[src/rtl/stream_lane_converter.sv]
// Re-parallelising AXI-stream stage: PE_IN lanes in, PE_OUT lanes out, order kept.
// Optional frame tlast generation via STREAM_LANE_CONVERTER_LAST_EN.
module stream_lane_converter #(
  parameter int W         = 8,
  parameter int PE_IN     = 1,
  parameter int PE_OUT    = 1,
  parameter int FRAME_OUT = 1
) (
  input  logic ap_clk,
  input  logic ap_rst_n,
  output logic s_axis_tready,
  input  logic s_axis_tvalid,
  input  logic [((PE_IN*W+7)/8)*8-1:0] s_axis_tdata,
  input  logic m_axis_tready,
  output logic m_axis_tvalid,
`ifdef STREAM_LANE_CONVERTER_LAST_EN
  output logic m_axis_tlast,
`endif
  output logic [((PE_OUT*W+7)/8)*8-1:0] m_axis_tdata
);

  localparam int MX = (PE_IN > PE_OUT) ? PE_IN : PE_OUT;
  localparam int MN = (PE_IN > PE_OUT) ? PE_OUT : PE_IN;
  localparam int R  = MX / MN;
  localparam int IW = PE_IN * W;
  localparam int OW = PE_OUT * W;

  if (MX % MN != 0) begin : g_chk
    $error("stream_lane_converter: lane counts must divide");
  end

  logic          alive;
  logic          in_hs;
  logic          out_hs;
  logic          ovalid;
  logic [OW-1:0] odata;
  logic [IW-1:0] in_w;
  logic          unused_pad;

  assign in_w       = s_axis_tdata[IW-1:0];
  assign unused_pad = ^s_axis_tdata;
  assign in_hs      = s_axis_tvalid && s_axis_tready;
  assign out_hs     = ovalid && m_axis_tready;

  // Keeps tready low until the first edge after reset release.
  always_ff @(posedge ap_clk or negedge ap_rst_n) begin
    if (!ap_rst_n) alive <= 1'b0;
    else           alive <= 1'b1;
  end

  if (PE_IN > PE_OUT) begin : g_down
    localparam int KW = $clog2(R);
    logic [IW-1:0] hold_q;
    logic [KW-1:0] k;
    logic          full;
    logic          last;

    assign last          = (k == KW'(R-1));
    assign s_axis_tready = alive && (!full || (last && m_axis_tready));
    assign ovalid        = full;
    assign odata         = hold_q[int'(k)*OW +: OW];

    always_ff @(posedge ap_clk or negedge ap_rst_n) begin
      if (!ap_rst_n) begin
        hold_q <= '0;
        k      <= '0;
        full   <= 1'b0;
      end else if (in_hs) begin
        hold_q <= in_w;
        k      <= '0;
        full   <= 1'b1;
      end else if (out_hs) begin
        if (last) begin
          k    <= '0;
          full <= 1'b0;
        end else begin
          k <= k + 1'b1;
        end
      end
    end
  end else begin : g_up
    // Equal mode is the R==1 case of the assembler.
    localparam int JW = (R > 1) ? $clog2(R) : 1;
    logic [OW-1:0] acc_q;
    logic [OW-1:0] acc_nx;
    logic [OW-1:0] out_q;
    logic [JW-1:0] j;
    logic          out_full;
    logic          jlast;

    assign jlast         = (j == JW'(R-1));
    assign s_axis_tready = alive &&
                           !(jlast && out_full && !m_axis_tready);
    assign ovalid        = out_full;
    assign odata         = out_q;

    always_comb begin
      acc_nx                    = acc_q;
      acc_nx[int'(j)*IW +: IW]  = in_w;
    end

    always_ff @(posedge ap_clk or negedge ap_rst_n) begin
      if (!ap_rst_n) begin
        acc_q    <= '0;
        out_q    <= '0;
        j        <= '0;
        out_full <= 1'b0;
      end else begin
        if (in_hs) begin
          acc_q <= acc_nx;
          if (jlast) j <= '0;
          else       j <= j + 1'b1;
        end
        if (in_hs && jlast) begin
          out_q    <= acc_nx;
          out_full <= 1'b1;
        end else if (out_hs) begin
          out_full <= 1'b0;
        end
      end
    end
  end

  assign m_axis_tvalid = ovalid;

  always_comb begin
    m_axis_tdata         = '0;
    m_axis_tdata[OW-1:0] = odata;
  end

`ifdef STREAM_LANE_CONVERTER_LAST_EN
  localparam int CW = (FRAME_OUT > 1) ? $clog2(FRAME_OUT) : 1;
  logic [CW-1:0] beat;
  logic          beat_last;

  assign beat_last    = (beat == CW'(FRAME_OUT-1));
  assign m_axis_tlast = ovalid && beat_last;

  always_ff @(posedge ap_clk or negedge ap_rst_n) begin
    if (!ap_rst_n)   beat <= '0;
    else if (out_hs) beat <= beat_last ? '0 : beat + 1'b1;
  end
`else
  localparam int unused_frame = FRAME_OUT;
`endif

endmodule
[config.mk]
export PLATFORM = asap7
export DESIGN_NAME = stream_lane_converter
export DESIGN_NICKNAME = d
export VERILOG_FILES = /design/src/rtl/stream_lane_converter.sv
export SDC_FILE = /design/constraint.sdc
export NUM_CORES = 1
export LEC_CHECK = 0
export ABC_AREA = 1
export BUFFER_PORTS_ARGS = -buffer_cell BUFx4_ASAP7_75t_R
export CORE_UTILIZATION = 50
export CORNER = TC
export CTS_CLUSTER_SIZE = 14
export DETAILED_ROUTE_END_ITERATION = 6
export PLACE_DENSITY = 0.79
export RECOVER_POWER = 25
export SYNTH_ARGS = -nofsm -noshare
export SYNTH_HDL_FRONTEND = slang
export SYNTH_SLANG_ARGS = --single-unit
[constraint.sdc]
# times in ps, capacitances in fF
create_clock -name ap_clk -period 210 [get_ports ap_clk]
set_input_delay 21 -clock ap_clk [delete_from_list [all_inputs] [get_ports ap_clk]]
set_output_delay 21 -clock ap_clk [all_outputs]
set_load 1 [all_outputs]
==> results of run 1 <==
[routing by layer]
| metal | vias to the layer above | global-route usage, % |
|---|---|---|
| M7 | - | 0 |
| M2 | 285 | 8.39 |
| M6 | 0 | 0 |
| M1 | 228 | - |
| M5 | 0 | 5.16 |
| M3 | 35 | 11.4 |
| M4 | 16 | 2.11 |
[where the power goes]
group          leakage, nW  switching [mW]  internal [mW]
combinational         6.32          0.0299         0.0322
sequential            1.87         0.00627         0.0592
clock                0.205          0.0177         0.0147
[logic make-up (layout without fill, tap and decap cells)]
family | after synthesis | in the layout | synth area share (%)
flops | 10 | 10 | 43.0
buf+inv | 15 | 43 | 13.9
compound gates | 11 | 11 | 14.7
other cells | 1 | 11 | 0.497
simple gates | 16 | 16 | 27.8
[final cells by class]
class / count / area [µm²] / share of cell area [%]
Clock buffer: 3 / 0.219 / 1.72
Inverter: 12 / 0.846 / 6.67
Multi-Input combinational cell: 27 / 3.75 / 29.5
Sequential cell: 10 / 3.79 / 29.9
Tap cell: 30 / 0.875 / 6.90
Tie cell: 11 / 0.481 / 3.79
Timing Repair Buffer: 28 / 2.73 / 21.5
[registers in the layout (all words and copies together), names as in the netlist]
signal         cells
alive              1
g_up.acc_q         4
m_axis_tdata       4
m_axis_tvalid      1
[through the flow]
stage               cells  cell area, µm²
global route          121            12.7
CTS                   121            12.7
floorplan              63            9.24
detailed placement    114            12.1
finish                121            12.7
global placement      114            12.1
[cell usage after synthesis, drive strengths merged]
| library cell | count |
|---|---|
| NOR2 | 8 |
| NOR3 | 8 |
| INV | 12 |
| BUF | 3 |
| TIEHI | 1 |
| AO22 | 1 |
| DFFASRHQN | 10 |
| OAI21 | 1 |
| AOI21 | 9 |
[worst max path at each step]
| stage | slack (ps) | endpoint | cells after the start | from |
|---|---|---|---|---|
| floorplan | 34 | g_up.acc_q[0] | 4 | m_axis_tvalid |
| global placement | 29 | m_axis_tdata[2] | 4 | m_axis_tvalid |
| detailed placement | 28 | m_axis_tdata[2] | 4 | m_axis_tvalid |
| CTS | 12 | m_axis_tdata[2] | 5 | m_axis_tvalid |
| global route | 4 | g_up.acc_q[3] | 5 | m_axis_tvalid |
| finish | 11 | m_axis_tdata[2] | 5 | m_axis_tvalid |
[worst min-delay path, stage by stage]
cell,delay [ps]
BUFx4,22
NOR3x1,15
NOR2x2,9
[timing repair]
item | in CTS | in global routing
hold buffers | 2 | 0
setup endpoints to repair | 1 | 0
hold endpoints to repair | 10 | 0
setup buffers | 3 | 0
==> impl_metrics.toml, run 1 <==
[outcome]
run_status = "finished, final reports clean"

[critical_path]
slowest_stage = "DFFASRHQNx1"
cp_data_required_time_ps = 231
slowest_delay_ps = 73
path_buf_inv = 2
cpLargestDelayFamily = "flip-flops"
crit_chain = "BUFx3 -> OAI21x1 -> BUFx3 -> NOR3x1 -> NOR2x2"
timing.rr.start = "m_axis_tvalid"
critPathMostFrequentCell = "BUFx3"
rr_worst_depth = 5
cp-start-kind = "flip-flop"
rr_endpoint = "m_axis_tdata[2]"
crit_fanout = 8
arrival_ps = 220
r2r_slack_ps = 11
crit_path_end_kind = "flip-flop"
path_class = "reg2reg"

[timing]
tightest_slew_ps = 44.2
max_slew_margin_pct = 86.2
setup_tns_ps = 0
setup_viol = 0
skew_ps = 2.36
rsz0062_at_grt = "no"
final.period_utilization_pct = 94.7
finalHoldWorstSlack_ps = 14.1
slew_viol_final = 0
fin_ws_ps = 11.2
fmaxAchievable_ghz = 5.03
finalHoldViolCount = 0
fin_crit_ps = 199

[die]
start_util_pct = 52.3
fp.dieW_um = 6.20
die_area_um2 = 38.4
fp.coreArea_um2 = 16.8
die_y_um = 6.20
io_pins = 22
core.rowCount = 15

[global_routing]
grt_use_total_pct = 5.47
grt_first_pass_wirelength_um = 238
grt_pass1_vias = 604
grt_max_degree = 11
overflow = 0

[clock_tree]
clock_latency_ps = 39
cts_resized = 0
cts_max_path_buffers = 2
clkTransAtPathRegs_ps = 19
root_buffer = "BUFx2"
cts_made_buffers = 3
htreeDepth = 1
clkSinkCount = 10
cts_tree = "built"

[routing]
highest_layer = "M5"
drc = 0
dr.pass1.iters = 2
routed_wl_um = 140
wirelength_m2_um = 35
vias = 564
dr_wl_m4_um = 16
ant_nets = 0
vias_per_cell = 4.66
post_drt_wl_per_cell_um = 1.16
drtIter0Drc = 3
m3_length_um = 69

[synthesis]
ys_top_cells_by_area = "DFFASRHQNx1 43%, NOR3x1 15%, NOR2x2 13%"
ys_ff_latch = 10
post_synth.cell_area_avg_um2 = 0.166
ys_warn_count = 1
synth_cells = 53
yosys.area.top_type = "DFFASRHQNx1"
synth_cell_types = 13
synth_top_area_share_pct = 43.0
synth_area_um2 = 8.81
synth-seq-area-share_pct = 43.0

[placement]
place_hpwl_um = 116
port_buffers = 21
place_ws_ps = 28.1
gp_congestion = 0.463

[power]
p_leak_nw = 8.39
max-vdd-ir-drop_mv = 3.12
report.power.total_mw = 0.160
p_per_area_nw_per_um2 = 12600

[worst_hold_path]
worstHoldPathType = "in2reg"
min_from = "s_axis_tdata[0]"
whs_endpoint = "g_up.acc_q[0]"
worstHoldPathCells = 3

[final_layout]
final_cell_mix = "21 x BUFx4, 11 x TIEHIx1, 10 x DFFASRHQNx1, 9 x INVx3, 9 x AOI21x1"
fillers = 95
drive_gt1_share_pct = 54.9
areaGrowthSynthToFinish_pct = 44.0
diodes = 0
finish.net_count = 105
mostFrequentLayoutCell = "BUFx4"
post-route-util_pct = 75.3

[flow_run]
maxCapViolCount = 0
Power figures use the tool's default switching activity.
==> run 2: changes to the inputs <==
--- a/config.mk
+++ b/config.mk
@@ -5,13 +5,13 @@
 export SDC_FILE = /design/constraint.sdc
 export NUM_CORES = 1
 export LEC_CHECK = 0
-export ABC_AREA = 1
 export BUFFER_PORTS_ARGS = -buffer_cell BUFx4_ASAP7_75t_R
-export CORE_UTILIZATION = 50
+export CORE_AREA = 1 1 5.1 5.3
 export CORNER = TC
 export CTS_CLUSTER_SIZE = 14
 export DETAILED_ROUTE_END_ITERATION = 6
-export PLACE_DENSITY = 0.79
+export DIE_AREA = 0 0 6.1 6.3
+export PLACE_DENSITY = 0.71
 export RECOVER_POWER = 25
 export SYNTH_ARGS = -nofsm -noshare
 export SYNTH_HDL_FRONTEND = slang
==> run 2 against run 1 <==
Final cell count down 6.6%. Worst setup slack worse by 4.2 ps. Utilization down 9.5 points. Wire length up 3.6%. First-iteration DRC count up 33%. Critical path depth down 2. Synthesized area down 22%. Largest cell class unchanged. Largest power group unchanged.
==> impl_metrics.toml, run 2 <==
[critical_path]
crit_path_end_kind = "output port"
crit_chain = "INVx2 -> AND2x2 -> BUFx4"
slowest_delay_ps = 67
cp_data_required_time_ps = 189
crit_fanout = 10
cp-start-kind = "flip-flop"
arrival_ps = 182
slowest_stage = "DFFASRHQNx1"
path_class = "reg2out"

[synthesis]
yosys.area_share.simple_pct = 19.0
synth_comb_area_leader = "simple AND/OR/NAND/NOR gates"
synth_compound_gate_area_share_pct = 13.4
yosys.area.top_type = "DFFASRHQNx1"
synthTopCellsByCount = "11 x INVx1, 10 x DFFASRHQNx1, 8 x AND4x2"
synth_most_common_cell = "INVx1"
synth-seq-area-share_pct = 55.4
synth_area_um2 = 6.84
ys_warn_count = 1
synth_top_area_share_pct = 55.4
synth_ff_type = "DFFASRHQNx1"
synth_cell_types = 14
synthXorXnorAreaFrac_pct = 0
post_synth.cell_area_avg_um2 = 0.149
ys_top_cells_by_area = "DFFASRHQNx1 55%, AND4x2 14%, AO21x2 10%"
ys_ff_latch = 10
synthArstFlopShare_pct = 100
synth_cells = 46
synthAdderAreaFrac_pct = 0

[clock_tree]
cts_made_buffers = 3
clkSinkCount = 10
cts_max_path_buffers = 2
root_buffer = "BUFx2"
cts_tree = "built"
clkTransAtPathRegs_ps = 21
htreeDepth = 1
clock_latency_ps = 40

[die]
io_pins = 22
start_util_pct = 41.7
die_area_um2 = 38.4
fp.coreArea_um2 = 16.4
fp.dieW_um = 6.10
core.rowCount = 15
die_y_um = 6.30

[routing]
vias_per_cell = 4.85
wirelength_m2_um = 53
routed_wl_um = 145
post_drt_wl_per_cell_um = 1.28
drc = 0
dr_wl_m4_um = 11
drtIter0Drc = 4
m3_length_um = 68
vias = 548
dr.pass1.iters = 2
ant_nets = 0

[timing]
setup_tns_ps = 0
fin_crit_ps = 203
finalHoldViolCount = 0
final.period_utilization_pct = 96.7
fin_ws_ps = 7.02
rsz0062_at_grt = "no"
tightest_slew_ps = 45.2
skew_ps = 2.92
fmaxAchievable_ghz = 4.93
max_slew_margin_pct = 85.9
setup_viol = 0
slew_viol_final = 0

[final_layout]
diodes = 0
stdcell_count = 113
mostFrequentLayoutCell = "BUFx4"
final_cell_mix = "21 x BUFx4, 11 x TIEHIx1, 10 x INVx1, 10 x DFFASRHQNx1, 8 x AND4x2"
areaGrowthSynthToFinish_pct = 57.8
drive_gt1_share_pct = 59.0
post-route-util_pct = 65.8
finish.net_count = 96

[power]
max-vdd-ir-drop_mv = 2.96
p_per_area_nw_per_um2 = 14500
p_leak_nw = 7.69

[placement]
place_hpwl_um = 107
port_buffers = 21
dpl.cell_count = 105
place_ws_ps = 32.4
gp_congestion = 0.466

[global_routing]
m4_usage_pct = 2.29
grt_use_total_pct = 5.10
top_usage_layer = "M2"
grt_pass1_vias = 562
overflow = 0
grt_first_pass_wirelength_um = 239
use_m3_pct = 9.44
grt_max_degree = 11
grtUsagem2_pct = 10.0

[worst_hold_path]
worstHoldPathType = "in2async"

[outcome]
run_status = "finished, final reports clean"

[flow_run]
maxCapViolCount = 0
## run 2: cell types whose count changed after synthesis, moves of 7 or more
cell and delta:
NOR3x1 -8, INVx1 +10, NOR2x2 -8, AOI21x1 -8
AO21x2 +7, AND4x2 +8, INVx3 -8
## run 2: final timing paths
check | from | endpoint | slack (ps) | cells after the start
max reg2reg | m_axis_tvalid | m_axis_tdata[5] | 33 | 4
min reg2reg | g_up.acc_q[0] | g_up.acc_q[0] | 58 | 1
max | alive | s_axis_tready | 7 | 3
max in group asynchronous | ap_rst_n | g_up.acc_q[0] | 179 | 3
min in group ap_clk | m_axis_tready | m_axis_tvalid | 15 | 3
min | ap_rst_n | m_axis_tdata[5] | 13 | 3
## run 2: critical path, delay by kind of cell, from the launching register on
| family | cells | cell delay [ps] |
|---|---|---|
| buf+inv | 2 | 49 |
| simple gates | 1 | 24 |
| flops | 1 | 67 |
## run 2: routing by layer
layer	part of all wire, %	up-vias
M7	0	-
M6	0	0
M5	8.3	0
M4	7.6	16
M3	47	34
M2	37	287
M1	-	211
## run 2: timing repair
item / 4_1_cts / 5_1_grt
setup endpoints to repair: 1 / 0
setup buffers: 2 / 0
gates resized for setup: 1 / 0
hold endpoints to repair: 10 / 0
hold buffers: 2 / 0
## run 2: cell type report
| type | instances | area (µm²) |
|---|---|---|
| clock buffers | 4 | 0.394 |
| fillers | 96 | 5.61 |
| inverters | 12 | 0.569 |
| multi-input cells | 21 | 2.22 |
| flip-flops and latches | 10 | 3.79 |
| well taps | 30 | 0.875 |
| tie cells | 11 | 0.481 |
| repair buffers | 25 | 2.46 |
## run 2: cell families (layout without fill, tap and decap cells)
group                  Yosys count  in the layout
buffers and inverters           14             41
DFF                             10             10
AOI/OAI and AO/OA                9              9
other                            1             11
and+or+nand+nor                 12             12
## run 2: per-stage QoR
stage	instance area, µm²	total power, mW	hold slack [ps]
floorplan	7.28	0.0829	-0.163
global placement	10.1	0.104	24.4
detailed placement	10.1	0.105	24.3
CTS	10.8	0.157	13.4
global route	10.8	0.161	14.3
finish	10.8	0.156	13.4
## run 2: power breakdown
group	switching [mW]	internal (mW)
combinational	0.0182	0.0286
clock	0.0203	0.0304
sequential	0.00302	0.0555
==> run 3: changes to the inputs <==
==> constraint.sdc (replaced) <==
# times in ps, capacitances in fF
create_clock -name ap_clk -period 200 [get_ports ap_clk]
set_input_delay 20 -clock ap_clk [delete_from_list [all_inputs] [get_ports ap_clk]]
set_output_delay 20 -clock ap_clk [all_outputs]
set_load 1 [all_outputs]
==> run 3 against run 2 <==
Hold slack got worse by 1.8 ps. Utilization increased by 0.53 points. Total power increased by 4.8%. Combinational power increased by 5.8%. Via count decreased by 2.4%. Wire length decreased by 2.1%. Clock skew decreased by 0.51 ps. Sequential power increased by 5.1%. Critical path type unchanged. Largest power group unchanged. Highest routed layer unchanged.
==> impl_metrics.toml, run 3 (same netlist as run 2, synthesis figures left out) <==
[placement]
port_buffers = 21
place_hpwl_um = 108
place_ws_ps = 23.2
gp_congestion = 0.469
dpl.cell_count = 105

[final_layout]
stdcell_count = 114
multiInputGateArea_um2 = 2.22
fillers = 91
drive_gt1_share_pct = 59.5
final_cell_mix = "21 x BUFx4, 11 x TIEHIx1, 10 x INVx1, 10 x DFFASRHQNx1, 8 x AND4x2"
areaGrowthSynthToFinish_pct = 59.1
diodes = 0
seqCellArea_um2 = 3.79
finish.net_count = 97
mostFrequentLayoutCell = "BUFx4"

[critical_path]
r2r_slack_ps = 22
cp-start-kind = "flip-flop"
crit_fanout = 2
arrival_ps = 173
crit_chain = "OR2x2 -> AND2x2 -> BUFx4"
cp_data_required_time_ps = 180
slowest_stage = "DFFASRHQNx1"
rr_worst_depth = 4
timing.rr.start = "m_axis_tvalid"
slowest_delay_ps = 62
crit_path_end_kind = "output port"
rr_endpoint = "m_axis_tdata[2]"
path_class = "reg2out"

[timing]
fin_crit_ps = 193
setup_tns_ps = 0
fmaxAchievable_ghz = 5.18
fin_ws_ps = 6.88
rsz0062_at_grt = "no"
final.period_utilization_pct = 96.6
finalHoldViolCount = 0
max_slew_margin_pct = 85.9
slew_viol_final = 0
finalHoldWorstSlack_ps = 11.6
skew_ps = 2.40
tightest_slew_ps = 45.3
setup_viol = 0

[die]
die_y_um = 6.30
fp.coreArea_um2 = 16.4
core.rowCount = 15
io_pins = 22
die_area_um2 = 38.4
fp.dieW_um = 6.10
start_util_pct = 41.7

[power]
p_per_area_nw_per_um2 = 15000
sw_frac_of_total_pct = 26.2
p_switching_mw = 0.0428
max-vdd-ir-drop_mv = 4.27
pwr-share-comb_pct = 30.3
report.power.total_mw = 0.163
p_leak_nw = 7.79
seqPwrFrac_pct = 37.6
pwr-share-clk_pct = 32.1
intPower_mw = 0.121

[routing]
dr.pass1.iters = 3
vias_per_cell = 4.69
drc = 0
routed_wl_um = 142
post_drt_wl_per_cell_um = 1.25
ant_nets = 0
vias = 535
drtIter0Drc = 5

[clock_tree]
clock_latency_ps = 39
cts_made_buffers = 3
htreeDepth = 1
cts_max_path_buffers = 2
clkTransAtPathRegs_ps = 20
clkSinkCount = 10
root_buffer = "BUFx2"
cts_tree = "built"

[global_routing]
grt_use_total_pct = 5.27
grt_pass1_vias = 559
grt_max_degree = 11
overflow = 0
grt_first_pass_wirelength_um = 247

[flow_run]
maxCapViolCount = 0

[outcome]
run_status = "finished, final reports clean"

[worst_hold_path]
worstHoldPathType = "in2async"
run 3: cell count changes in the layout (fill, tap and decap cells not counted), sizes merged:
cell	change
BUF	+1
run 3: area by class of cell:
type                    count  share of cell area (%)
clock buffers               4                    3.62
inverters                  12                    5.23
multi-input cells          21                    20.4
flip-flops and latches     10                    34.9
well taps                  30                    8.04
tie cells                  11                    4.42
repair buffers             26                    23.5
run 3: worst max-delay path, delay by kind of cell (launching register included):
kind          cells  cell delay, ps
buf+inv           1              25
flops             1              62
simple gates      2              47
run 3: routing by layer:
metal | track usage (%) | vias up | wire length, µm
M6 | 0 | 0 | 0
M4 | 2.75 | 16 | 14
M3 | 9.76 | 30 | 66
M2 | 10.6 | 276 | 49
M1 | - | 213 | -
M5 | 3.05 | 0 | 11
M7 | 0 | - | 0
run 3: worst max-delay path by stage:
stage	start	endpoint	slack, ps	cells past startpoint
after global routing	m_axis_tvalid	s_axis_tready	0.3	3
after CTS	m_axis_tvalid	s_axis_tready	6	3
after global placement	alive	m_axis_tdata[1]	26	3
after detailed placement	alive	m_axis_tdata[5]	23	3
after floorplan	m_axis_tvalid	g_up.acc_q[3]	23	4
final	m_axis_tvalid	s_axis_tready	7	3
run 3: power groups by stage:
stage / clock network [mW] / registers [mW] / logic, mW
4_1_cts: 0.0532 / 0.0616 / 0.0500
3_5_place_dp: 0 / 0.0629 / 0.0470
6_report: 0.0525 / 0.0615 / 0.0495
5_1_grt: 0.0552 / 0.0620 / 0.0522
2_1_floorplan: 0 / 0.0625 / 0.0245
3_3_place_gp: 0 / 0.0628 / 0.0468
run 3: repair_timing:
action                     in CTS  in global routing
hold endpoints to repair       10                  0
setup endpoints to repair       1                  1
setup buffers                   3                  0
hold buffers                    2                  0
pin swaps                       1                  1
resized for setup               1                  0
gates cloned                    0                  0
run 3: through the flow:
stage               instance area, µm²  util (%)
finish                            10.9      66.3
global route                      10.9      66.3
CTS                               10.9      66.3
detailed placement                10.1      61.3
global placement                  10.1      61.3
floorplan                         7.28         -
